<file path="src/rtl/avg_pkg.sv">
// Shared definitions for the moving-average filter: default widths, sample type and FSM states.
package avg_pkg;

   localparam int DEF_DATA_W = 24;
   localparam int DEF_LOG2_N = 3;

   typedef logic signed [DEF_DATA_W-1:0] sample_t;

   typedef enum logic [1:0] {
      ST_IDLE   = 2'd0,
      ST_UPDATE = 2'd1,
      ST_HOLD   = 2'd2
   } state_e;

endpackage

</file>
<file path="src/rtl/sample_ring.sv">
// Circular buffer of pre-scaled samples; the entry under the write pointer is always the oldest.
module sample_ring
   import avg_pkg::*;
#(
   parameter int DATA_W = DEF_DATA_W,
   parameter int LOG2_N = DEF_LOG2_N
) (
   input  logic                     clk,
   input  logic                     reset_n,
   input  logic                     wr_en_i,
   input  logic signed [DATA_W-1:0] wr_data_i,
   output logic signed [DATA_W-1:0] oldest_o
);

   localparam int N = 1 << LOG2_N;

   logic signed [DATA_W-1:0] mem_q [N];
   logic [LOG2_N-1:0]        wptr_q;
   logic [LOG2_N-1:0]        wptr_d;

   // Next write pointer: N is a power of two, so natural overflow gives the modulo-N wrap
   always_comb begin
      wptr_d = wptr_q;
      if (wr_en_i) begin
         wptr_d = wptr_q + LOG2_N'(1);
      end else begin
         wptr_d = wptr_q;
      end
   end

   // Buffer storage and pointer; reset clears every entry so unfilled taps read as zero
   always_ff @(posedge clk or negedge reset_n) begin
      if (!reset_n) begin
         wptr_q <= '0;
         for (int i = 0; i < N; i++) begin
            mem_q[i] <= '0;
         end
      end else begin
         wptr_q <= wptr_d;
         if (wr_en_i) begin
            mem_q[wptr_q] <= wr_data_i;
         end
      end
   end

   assign oldest_o = mem_q[wptr_q];

endmodule

</file>
<file path="src/rtl/averaging_filter.sv">
// N-tap moving-average filter: IDLE/UPDATE/HOLD handshake FSM with a running-sum accumulator.
// Optional build macro AVG_PRIME_EN suppresses outputs until the window has been filled once.
module averaging_filter
   import avg_pkg::*;
#(
   parameter int DATA_W = DEF_DATA_W,
   parameter int LOG2_N = DEF_LOG2_N
) (
   input  logic                     clk,
   input  logic                     reset_n,
   input  logic                     in_valid,
   input  logic signed [DATA_W-1:0] in_data,
   output logic                     in_ready,
   output logic                     out_valid,
   output logic signed [DATA_W-1:0] out_data,
   input  logic                     out_ready
);

   state_e                   state_q, state_d;
   logic signed [DATA_W-1:0] new_q, new_d;
   logic signed [DATA_W-1:0] sum_q, sum_d;
   logic signed [DATA_W-1:0] out_data_q, out_data_d;
   logic                     out_valid_q, out_valid_d;
   logic signed [DATA_W-1:0] oldest_s;
   logic                     wr_en_s;
   logic                     emit_s;

   assign wr_en_s = (state_q == ST_UPDATE);

   sample_ring #(
      .DATA_W (DATA_W),
      .LOG2_N (LOG2_N)
   ) u_ring (
      .clk       (clk),
      .reset_n   (reset_n),
      .wr_en_i   (wr_en_s),
      .wr_data_i (new_q),
      .oldest_o  (oldest_s)
   );

`ifdef AVG_PRIME_EN
   localparam logic [LOG2_N:0] FILL_N = (LOG2_N+1)'(1 << LOG2_N);

   logic [LOG2_N:0] fill_q, fill_d;

   // Saturating count of accepted samples; outputs open once the window is full
   always_comb begin
      fill_d = fill_q;
      if (wr_en_s && (fill_q != FILL_N)) begin
         fill_d = fill_q + (LOG2_N+1)'(1);
      end else begin
         fill_d = fill_q;
      end
      emit_s = (fill_d == FILL_N);
   end

   // Fill counter storage
   always_ff @(posedge clk or negedge reset_n) begin
      if (!reset_n) begin
         fill_q <= '0;
      end else begin
         fill_q <= fill_d;
      end
   end
`else
   assign emit_s = 1'b1;
`endif

   // FSM and accumulator next-state; the sample is pre-scaled so the sum never needs a divide
   always_comb begin
      state_d     = state_q;
      new_d       = new_q;
      sum_d       = sum_q;
      out_valid_d = out_valid_q;
      out_data_d  = out_data_q;
      case (state_q)
         ST_IDLE: begin
            if (in_valid) begin
               new_d   = in_data >>> LOG2_N;
               state_d = ST_UPDATE;
            end else begin
               state_d = ST_IDLE;
            end
         end
         ST_UPDATE: begin
            sum_d = sum_q + new_q - oldest_s;
            if (emit_s) begin
               out_valid_d = 1'b1;
               out_data_d  = sum_d;
               state_d     = ST_HOLD;
            end else begin
               state_d     = ST_IDLE;
            end
         end
         ST_HOLD: begin
            if (out_ready) begin
               out_valid_d = 1'b0;
               state_d     = ST_IDLE;
            end else begin
               state_d     = ST_HOLD;
            end
         end
         default: begin
            out_valid_d = 1'b0;
            state_d     = ST_IDLE;
         end
      endcase
   end

   // State, accumulator and registered outputs
   always_ff @(posedge clk or negedge reset_n) begin
      if (!reset_n) begin
         state_q     <= ST_IDLE;
         new_q       <= '0;
         sum_q       <= '0;
         out_valid_q <= 1'b0;
         out_data_q  <= '0;
      end else begin
         state_q     <= state_d;
         new_q       <= new_d;
         sum_q       <= sum_d;
         out_valid_q <= out_valid_d;
         out_data_q  <= out_data_d;
      end
   end

   assign in_ready  = (state_q == ST_IDLE);
   assign out_valid = out_valid_q;
   assign out_data  = out_data_q;

endmodule
</file>
<file path="config.mk">
export PLATFORM = asap7
export DESIGN_NAME = averaging_filter
export DESIGN_NICKNAME = d
export VERILOG_FILES = /design/src/rtl/avg_pkg.sv /design/src/rtl/sample_ring.sv /design/src/rtl/averaging_filter.sv
export SDC_FILE = /design/constraint.sdc
export NUM_CORES = 1
export LEC_CHECK = 0
export BUFFER_PORTS_ARGS = -buffer_cell BUFx2_ASAP7_75t_R
export CAP_MARGIN = 40
export CORE_MARGIN = 2
export CORE_UTILIZATION = 40
export CORNER = TC
export CTS_BUF_LIST = BUFx8_ASAP7_75t_R
export DETAILED_ROUTE_END_ITERATION = 16
export HOLD_SLACK_MARGIN = 10.0
export PLACE_DENSITY = 0.58
export SLEW_MARGIN = 20
export SYNTH_ARGS = -nofsm -noshare
export SYNTH_HDL_FRONTEND = slang
export SYNTH_SLANG_ARGS = --single-unit
</file>
<file path="constraint.sdc">
# times in ps, capacitances in fF
create_clock -name clk -period 900 [get_ports clk]
set_input_delay 90 -clock clk [delete_from_list [all_inputs] [get_ports clk]]
set_output_delay 90 -clock clk [all_outputs]
set_load 0.5 [all_outputs]
</file>
Word level (Yosys, flattened, before mapping) --
Cells that the tools add are included.
Storage, ports and cells: register bits 243, output and inout bits 26, logic and storage cells 38
Cells by class: add/sub/neg operators 3, $lt $le $gt $ge 2, equal/unequal tests 3, mux-type cells 11, bitwise logic cells 2, reduce and logical (&&, ||, !) cells 4
Operators by type and width (count):
- 192-bit bitwise mux | 1
- 24-bit binary-select mux with 3-bit select | 1
- 24-bit demux with 3-bit select | 1
- 24-bit two-way mux | 3
- 24-bit by 21-bit adder with 24-bit output | 1
- 24-bit subtractor | 1
- 2-bit one-hot mux with 3 select lines | 1
- 4-bit >= comparator, second input constant | 1
- 4-bit by 1-bit < comparator with 1-bit output, second input constant | 1
- 3-bit NOT with 4-bit output | 1
- 2-bit AND reduction | 2
- 3-bit by 1-bit adder with 3-bit output, second input constant | 1
- 1-bit one-hot mux with 3 select lines | 1
- 2-bit by 1-bit equality test with 1-bit output, second input constant | 1
- 2-bit equality test, second input constant | 1
- 2-bit zero test | 1
- 1-bit two-way mux | 2
- 2-bit two-way mux | 1
- 2-bit inequality test, second input constant | 1
- 1-bit logical AND | 1
- 1-bit NOT | 1

Logic depth before layout (Yosys ltp) --
Gate-level depths: netlist (run 1).
depth in word-level cells 6, depth in mapped cells 20, mapped depth without buffers 17

Modules after synthesis --
Synthesis (run 1) repeated with hierarchy kept, for this count alone.
Unflattened totals: cells, all modules 1386, area total of the unflattened synthesis 200.315 sq um
By module, submodules not included:
- sample_ring | instances 1, cells each 981, area an instance 144.809 sq um
- averaging_filter | instances 1, cells each 405, area an instance 55.506 sq um

Worst setup path before layout (run 1) --
OpenSTA, ideal clock, no wires.
kind register to register, start point reg u_ring.wptr_q[1], end point reg out_data_q[22] (netlist: out_data[22]), data arrival time 656.6 ps, required time 881.2 ps, setup slack 224.6 ps, cell stages (with the launch flop) 20, path buffers 3, cells stage by stage DFFASRHQNx1 -> INVx1 -> BUFx2 -> BUFx2 -> BUFx2 -> AO21x1 -> OAI21x1 -> OA21x2 -> FAx1 -> INVx1 -> FAx1 -> MAJx2 -> OA21x2 -> AO32x1 -> AO21x1 -> AO21x1 -> AO21x1 -> AO21x1 -> XOR2x2 -> OA21x2
Between the ends: longest elaborated chain between the ends 5
RTL lines:
- start: declaration | RTL line sample_ring.sv:18 | logic [LOG2_N-1:0] wptr_q;
- start signal: assignment | RTL line sample_ring.sv:39 | wptr_q <= wptr_d;
- 3-bit NOT with 4-bit output (implied by the code) | RTL line sample_ring.sv:46 | assign oldest_o = mem_q[wptr_q];
- 24-bit binary-select mux with 3-bit select | RTL line sample_ring.sv:46
- 24-bit two-way mux (implied by the code) (2 in series) | RTL line sample_ring.sv:46
- 24-bit subtractor | RTL line averaging_filter.sv:86 | sum_d = sum_q + new_q - oldest_s;
- end signal: assignment | RTL line averaging_filter.sv:123 | out_data_q <= out_data_d;
- end: declaration | RTL line averaging_filter.sv:22 | logic signed [DATA_W-1:0] out_data_q, out_data_d;
Every way passes these cells. The select of a mux whose other input is x is not followed. A chain may end at the register's enable or synchronous reset.

Worst setup path after layout (run 1) --
start point reg u_ring.wptr_q[0], end point reg out_data_q[22] (netlist: out_data[22])
The elaborated chain is that of the path after synthesis.

==> out/qor.csv, run 1 <==
metric;value;unit
outcome;finished clean;
slew_headroom;25.4;%
startpoint;u_ring.wptr_q[0];
fp.dieH;25.4;um
stdcell_count;1620;
period_minus_slack;748;ps
grt_pass1_vias;11018;
drcViolationCount;0;
drt_iter0_markers;319;
gp_congestion;0.549;
synth_cell_type_count;38;
synth_top_cell_by_area;DFFASRHQNx1;
synth_seq_area_share;45.4;%
worst_pin_slew;239;ps
wl_per_cell;2.69;um
clk_pin_slew_worst_paths;16;ps
yosysTopAreaCellShare;45.4;%
rr_startpoint;u_ring.wptr_q[0];
first_pass_iters;5;
max_freq;1340;MHz
required;965;ps
drive_above_1_share;36.3;%
setup_viol;0;
cts.sinks;219;
dp_hpwl;2910;um
antenna_left;0;
synth_common_cells;219 x AND2x2, 219 x DFFASRHQNx1, 159 x AOI21x1, 109 x AO21x1, 80 x BUFx2;
clock_tree.buffer_depth;3;
grt_max_degree;120;
ys_ff_latch;219;
path_class;flop to flop;
synth_flop_cell;DFFASRHQNx1;
final_hold_viol_count;0;
diodes;0;
setup_tns;0;ps
crit_path_end_kind;flop;
start_kind;flop;
worstHoldStart;in_data[13];
gr-total-overflow;0;
port_buffers;50;
fin_skew;6.91;ps
clock_latency;87;ps
place_inst;1568;
num_io_pins;54;
die_w;25.4;um
async_flop_share;100;%
cts_made_buffers;28;
ys_warn_count;1;
grt_first_pass_wirelength;6610;um
rows;78;
coreArea;448;sq um
htree_levels;1;
grt_use_total;8.08;%
postCtsSetupBuffers;0;
nets;1495;
cp_max_fo;28;
wl_m3;2220;um
area_delta_synth_final;12.0;%
min-delay-path-class;input pin to flop;
synthTopCellsByArea;DFFASRHQNx1 45%, AND2x2 10%, AOI21x1 10%;
drv_slew;0;
routed.top_layer;M5;
timing.critical_path.arrival;813;ps
floorplan.initialDensity;40.8;%
wl_m4;351;um
num_vias;12251;
drt-vias-per-instance;7.56;
grt_setup_unrepaired;no;
syn_inst;1201;
period_share;83.1;%
cts_root_buf;BUFx8;
die-area;644;sq um
routed_wl;4360;um
wl_m2;1710;um
avgSynthCellArea;0.152;sq um
synthesis.area;183;sq um
tritoncts;done;
max_cap_violations;0;
per-stage QoR:
step	setup WS, ps	instance area, sq um	hold WS [ps]	util [%]
floorplan	225	192	54.6	-
global placement	164	197	55.9	43.9
detailed placement	162	197	56.5	43.9
CTS	156	204	18.5	45.6
global route	130	205	18.9	45.7
finish	152	205	24.2	45.7
sequential cells by signal (all words and copies together) (netlist names):
name	cells
u_ring.mem_q	168
out_data	24
new_q	21
u_ring.wptr_q	3
state_q	2
out_valid	1
cells in the final DEF, fill, tap and decap left out, drive strengths merged, types with 18 or more instances in the layout:
cell and n:
AND3 22, FA 23, DFFASRHQN 219, OAI21 18, OA21 72, AO21 110
OA211 24, AND2 219, TIEHI 219, NOR2 29, XOR2 34, INV 59
NAND2 39, AOI21 159, BUF 117
worst paths after layout:
| path | endpoint | slack (ps) | depth (start not counted) |
|---|---|---|---|
| max | out_data[22] | 152 | 15 |
| min | new_q[10] | 24 | 2 |
| max reg2reg | out_data[22] | 152 | 15 |
| min reg2reg | u_ring.mem_q[161] | 56 | 1 |
| max in group asynchronous | u_ring.mem_q[61] | 667 | 4 |
| min in group asynchronous | out_data[0] | 29 | 2 |
layer usage:
metal	vias up	track usage (%)
M7	-	0
M6	0	0
M5	0	1.21
M4	73	1.67
M3	564	17.0
M2	7313	19.3
M1	4301	-
worst max-delay path, cell delays in order (launching register included):
cell and delay (ps):
DFFASRHQNx1 125, NAND2x1 44, BUFx3 58, OA222x2 53, AND2x2 22, AOI21x1 17
FAx1 85, OA211x2 65, AO221x1 31, AO32x1 38, AO21x1 32, AO21x1 38
AO21x1 34, AO21x1 25, XOR2x2 33, OA21x2 20
repair_timing:
action / CTS / global route
hold endpoints to repair: 0 / 1
gates resized for setup: 0 / 0
hold buffers: 0 / 1
layout make-up:
| class | instances | area (sq um) |
|---|---|---|
| Fill cell | 2283 | 243 |
| Clock buffer | 39 | 6.82 |
| Sequential cell | 219 | 83.0 |
| Tie cell | 219 | 9.58 |
| Timing Repair Buffer | 78 | 6.62 |
| Clock inverter | 11 | 0.598 |
| Inverter | 48 | 2.14 |
| Tap cell | 156 | 4.55 |
| Multi-Input combinational cell | 850 | 91.3 |
logic make-up (layout without fill, tap and decap cells):
| logic type | after synthesis | after routing | share of synthesized area (%) |
|---|---|---|---|
| buffers and inverters | 131 | 176 | 4.56 |
| flip-flops | 219 | 219 | 45.4 |
| other | 1 | 219 | 0.0239 |
| AND/OR/NAND/NOR | 339 | 339 | 16.3 |
| XOR/XNOR | 44 | 44 | 3.86 |
| AO/OA/AOI/OAI | 427 | 427 | 26.0 |
| adder cells (fa/ha/maj) | 40 | 40 | 3.79 |
Power of run 1 is not shown: default switching activity piles up to over one toggle a cycle in this logic, so the estimate is an artifact.
==> run 2: changes to the inputs <==
==> constraint.sdc (replaced) <==
# times in ps, capacitances in fF
create_clock -name clk -period 690 [get_ports clk]
set_input_delay 69 -clock clk [delete_from_list [all_inputs] [get_ports clk]]
set_output_delay 69 -clock clk [all_outputs]
set_load 0.5 [all_outputs]
==> out/qor.csv, run 2 (same netlist as run 1, synthesis figures left out) <==
metric;value;unit;change
outcome;finished clean;;unchanged
first_pass_iters;3;;was 5
worst_pin_slew;246;ps;was 239 ps
path_class;flop to flop;;unchanged
largest-register;u_ring.mem_q;;unchanged
post-place-ws;17.5;ps;was 162 ps
layout_setup_ws;9.73;ps;was 152 ps
tritoncts;done;;unchanged
timing.critical_path.arrival;746;ps;was 813 ps
r2r_cells;16;;was 15
seq_area;83.0;sq um;unchanged
grt_pass1_vias;11097;;was 11.0k
rr_startpoint;u_ring.wptr_q[1];;was u_ring.wptr_q[0]
clock_latency;86;ps;was 87 ps
cts_made_buffers;28;;unchanged
max_cap_violations;0;;unchanged
period_minus_slack;680;ps;was 748 ps
fillers;2284;;was 2283
setup_tns;0;ps;unchanged
wl_per_cell;2.66;um;was 2.69 um
grt_use_total;8.17;%;was 8.08%
startpoint;u_ring.wptr_q[1];;was u_ring.wptr_q[0]
r2r_setup_slack;10;ps;was 152 ps
num_vias;12480;;was 12.3k
gp_congestion;0.564;;was 0.549
largest_register_ffs;168;;unchanged
drt_iter0_markers;325;;was 319
die-area;644;sq um;unchanged
num_io_pins;54;;unchanged
nets;1537;;was 1495
final_hold_viol_count;0;;unchanged
period_share;98.6;%;was 83.1%
floorplan.initialDensity;40.8;%;unchanged
diodes;0;;unchanged
final_cell_mix;219 x AND2x2, 219 x DFFASRHQNx1, 219 x TIEHIx1;;unchanged
clk_pin_slew_worst_paths;15;ps;was 16 ps
grt_max_degree;94;;was 120
drcViolationCount;0;;unchanged
drt-vias-per-instance;7.52;;was 7.56
start_kind;flop;;unchanged
drive_above_1_share;37.8;%;was 36.3%
slew_headroom;23.3;%;was 25.4%
endpoint;out_data[22];;unchanged
cts_root_buf;BUFx8;;unchanged
grt_first_pass_wirelength;6680;um;was 6610 um
cp_max_fo;12;;was 28
die_w;25.4;um;unchanged
coreArea;448;sq um;unchanged
r2r-end;out_data[22];;unchanged
dp_hpwl;2950;um;was 2910 um
area_delta_synth_final;13.9;%;was 12.0%
min-delay-path-class;input pin to asynchronous set/reset pin;;was input pin to flop
htree_levels;1;;unchanged
crit_path_end_kind;flop;;unchanged
drv_slew;0;;unchanged
antenna_left;0;;unchanged
fin_area;208;sq um;was 205 sq um
multi_input_area;91.3;sq um;unchanged
required;756;ps;was 965 ps
clock_tree.buffer_depth;3;;unchanged
grt_setup_unrepaired;yes;;was no
fp.dieH;25.4;um;unchanged
gr-total-overflow;0;;unchanged
cts.sinks;219;;unchanged
port_buffers;50;;unchanged
fin_skew;6.10;ps;was 6.91 ps
placed_cell_area;198;sq um;was 197 sq um
routed_wl;4420;um;was 4360 um
max_freq;1470;MHz;was 1340 MHz
rows;78;;unchanged
post_cts_resized;0;;unchanged
setup_viol;0;;unchanged
## run 2: changes by cell type in the layout (fill, tap and decap cells not counted), sizes merged
cell,delta
BUF,+38
INV,+2
## run 2: per-stage QoR
stage	cells	hold WS [ps]	util, %
3_5_place_dp	1577	56.6	44.3
3_3_place_gp	1575	56.0	44.1
4_1_cts	1650	16.4	46.2
6_report	1660	19.0	46.4
2_1_floorplan	1419	47.8	-
5_1_grt	1660	14.2	46.4
## run 2: worst max-delay path, stage by stage (launching register included)
cell and delay, ps:
DFFASRHQNx1 83, BUFx3 41, AND2x2 27, AO21x1 24, OA222x2 32, AND2x2 21
AOI21x1 22, FAx1 84, OA211x2 65, AO221x1 31, AO32x1 40, AO21x1 35
AO21x1 38, AO21x1 34, AO21x1 25, XOR2x2 33, OA21x2 20
## run 2: final cells by class
class                   instances  share of cell area [%]
clock buffers                  35                    2.94
flip-flops and latches        219                    39.9
well taps                     156                    2.19
repair buffers                120                    5.14
inverters                      48                    1.03
clock inverters                13                   0.294
multi-input cells             850                    43.9
tie cells                     219                    4.60
## run 2: worst min path at each step
stage / from / to / slack, ps / depth (start not counted)
after floorplan: reset_n / new_q[0] / 48 / 0
after global placement: u_ring.mem_q[55] / u_ring.mem_q[55] / 56 / 1
after detailed placement: u_ring.mem_q[153] / u_ring.mem_q[153] / 57 / 1
after CTS: in_data[4] / new_q[1] / 16 / 3
after global routing: in_data[15] / new_q[12] / 14 / 3
final: reset_n / out_data[1] / 19 / 3
## run 2: per-layer routing
| metal | GRT usage (%) | routed length, um | vias to the layer above | share of wire (%) |
|---|---|---|---|---|
| M7 | 0 | 0 | - | 0 |
| M6 | 0 | 0 | 0 | 0 |
| M5 | 1.19 | 75 | 0 | 1.7 |
| M4 | 1.48 | 347 | 70 | 7.9 |
| M3 | 16.6 | 2170 | 634 | 49 |
| M2 | 20.4 | 1820 | 7393 | 41 |
| M1 | - | - | 4383 | - |
## run 2: repair_timing
item,CTS,global route
endpoints found under the setup margin,0,3
hold buffers,25,0
hold endpoints to repair,88,0
setup buffers,0,9
Power of run 2 is left out for the same reason.
==> run 3: changes to the inputs <==
--- a/config.mk
+++ b/config.mk
@@ -8,12 +8,12 @@
 export BUFFER_PORTS_ARGS = -buffer_cell BUFx2_ASAP7_75t_R
 export CAP_MARGIN = 40
 export CORE_MARGIN = 2
-export CORE_UTILIZATION = 40
+export CORE_UTILIZATION = 64
 export CORNER = TC
 export CTS_BUF_LIST = BUFx8_ASAP7_75t_R
 export DETAILED_ROUTE_END_ITERATION = 16
 export HOLD_SLACK_MARGIN = 10.0
-export PLACE_DENSITY = 0.58
+export PLACE_DENSITY = 0.84
 export SLEW_MARGIN = 20
 export SYNTH_ARGS = -nofsm -noshare
 export SYNTH_HDL_FRONTEND = slang
==> out/qor.csv, run 3 (same netlist as run 1, synthesis figures left out) <==
metric;value;unit;change
outcome;finished clean;;unchanged
die_w;20.9;um;was 25.4 um
grt_first_pass_wirelength;6140;um;was 6680 um
path_class;flop to flop;;unchanged
final_hold_viol_count;0;;unchanged
timing.critical_path.arrival;750;ps;was 746 ps
clock_tree.buffer_depth;3;;unchanged
r2r_cells;14;;was 16
grt_pass1_vias;11289;;was 11.1k
post-place-ws;18.9;ps;was 17.5 ps
largest_register_ffs;168;;unchanged
fin_area;207;sq um;was 208 sq um
drcViolationCount;0;;unchanged
setup_viol;0;;unchanged
die-area;437;sq um;was 644 sq um
drv_slew;0;;unchanged
post_cts_resized;0;;unchanged
wl_per_cell;2.45;um;was 2.66 um
period_minus_slack;687;ps;was 680 ps
cts_root_buf;BUFx8;;unchanged
slew_headroom;21.1;%;was 23.3%
gp_congestion;0.575;;was 0.564
port_buffers;50;;unchanged
period_share;99.5;%;was 98.6%
wl_m4;579;um;was 347 um
final_cell_mix;219 x AND2x2, 219 x DFFASRHQNx1, 219 x TIEHIx1;;unchanged
clock_latency;85;ps;was 86 ps
cp_max_fo;16;;was 12
place_inst;1541;;was 1577
fin_skew;6.85;ps;was 6.10 ps
htree_levels;1;;unchanged
grt_max_degree;116;;was 94
layout_setup_ws;3.41;ps;was 9.73 ps
nets;1532;;was 1537
gr-total-overflow;0;;unchanged
drive_above_1_share;37.7;%;was 37.8%
first_pass_iters;6;;was 3
min-delay-path-class;input pin to flop;;was input pin to asynchronous set/reset pin
placed_cell_area;197;sq um;was 198 sq um
largest-register;u_ring.mem_q;;unchanged
stdcell_count;1622;;was 1660
crit_path_end_kind;flop;;unchanged
coreArea;277;sq um;was 448 sq um
floorplan.initialDensity;66.1;%;was 40.8%
grt_use_total;10.8;%;was 8.17%
wl_m2;1280;um;was 1820 um
antenna_left;0;;unchanged
drt_iter0_markers;386;;was 325
num_vias;12500;;about the same
min_delay_path_depth;3;;
cts.sinks;219;;unchanged
dp_hpwl;2700;um;was 2950 um
clk_pin_slew_worst_paths;16;ps;was 15 ps
max_freq;1460;MHz;was 1470 MHz
rows;61;;was 78
grt_setup_unrepaired;yes;;unchanged
num_io_pins;54;;unchanged
tritoncts;done;;unchanged
fin_util;74.9;%;was 46.4%
cts_made_buffers;27;;was 28
max_cap_violations;0;;unchanged
area_delta_synth_final;13.3;%;was 13.9%
drt-vias-per-instance;7.71;;was 7.52
diodes;0;;unchanged
fp.dieH;20.9;um;was 25.4 um
required;753;ps;was 756 ps
start_kind;flop;;unchanged
worst_pin_slew;252;ps;was 246 ps
routed_wl;3980;um;was 4420 um
wl_m3;2050;um;was 2170 um
-- run 3: cell types whose count changed in the layout (fill, tap and decap cells not counted), moves of 2 or more --
cell    change
BUFx3       -6
BUFx6f      +4
BUFx8       +2
INVx2       -3
-- run 3: area by class of cell --
class	instances	area, sq um
repair buffers	116	10.4
flip-flops and latches	219	83.0
tie cells	219	9.58
inverters	48	2.13
clock buffers	37	6.47
well taps	122	3.56
multi-input cells	850	91.3
fillers	1349	69.5
clock inverters	11	0.598
-- run 3: timing repair --
| action | in CTS | in global routing |
|---|---|---|
| setup buffers | 0 | 4 |
| hold endpoints to repair | 45 | 8 |
| hold buffers | 23 | 2 |
| setup endpoints to repair | 0 | 3 |
-- run 3: worst max-delay path, cell delays in order, from the launching register on --
cell and delay (ps):
DFFASRHQNx1 93, NAND2x1 68, BUFx6f 39, OA22x2 28
OA211x2 28, NOR2x1 18, FAx1 106, OA211x2 74
AO21x1 28, MAJx2 31, MAJx2 31, AO21x1 29
AO21x1 26, XOR2x2 33, OA21x2 20
-- run 3: through the flow --
step	setup TNS, ps	hold slack [ps]
detailed placement	0	56.5
floorplan	0	47.8
CTS	0	17.9
finish	0	20.6
global route	-7.56	16.3
global placement	0	56.3
-- run 3: layer usage --
layer  vias to the layer above  part of all wire, %  track usage (%)
M7                           -                    0                0
M6                           0                    0                0
M5                           2                  1.9             1.47
M4                          99                   15             2.77
M3                         988                   51             23.3
M2                        7039                   32             25.2
M1                        4372                    -                -
-- run 3: worst paths after layout --
kind / from / endpoint / slack [ps]
min in group asynchronous: reset_n / u_ring.mem_q[173] / 23
max in group asynchronous: reset_n / out_data[17] / 484
worst max register to register: u_ring.wptr_q[0] / out_data[22] / 3
worst max-delay path: u_ring.wptr_q[0] / out_data[22] / 3
worst min register to register: u_ring.mem_q[160] / u_ring.mem_q[160] / 56
worst min-delay path: in_data[11] / new_q[8] / 21
Power of run 3 is left out for the same reason.
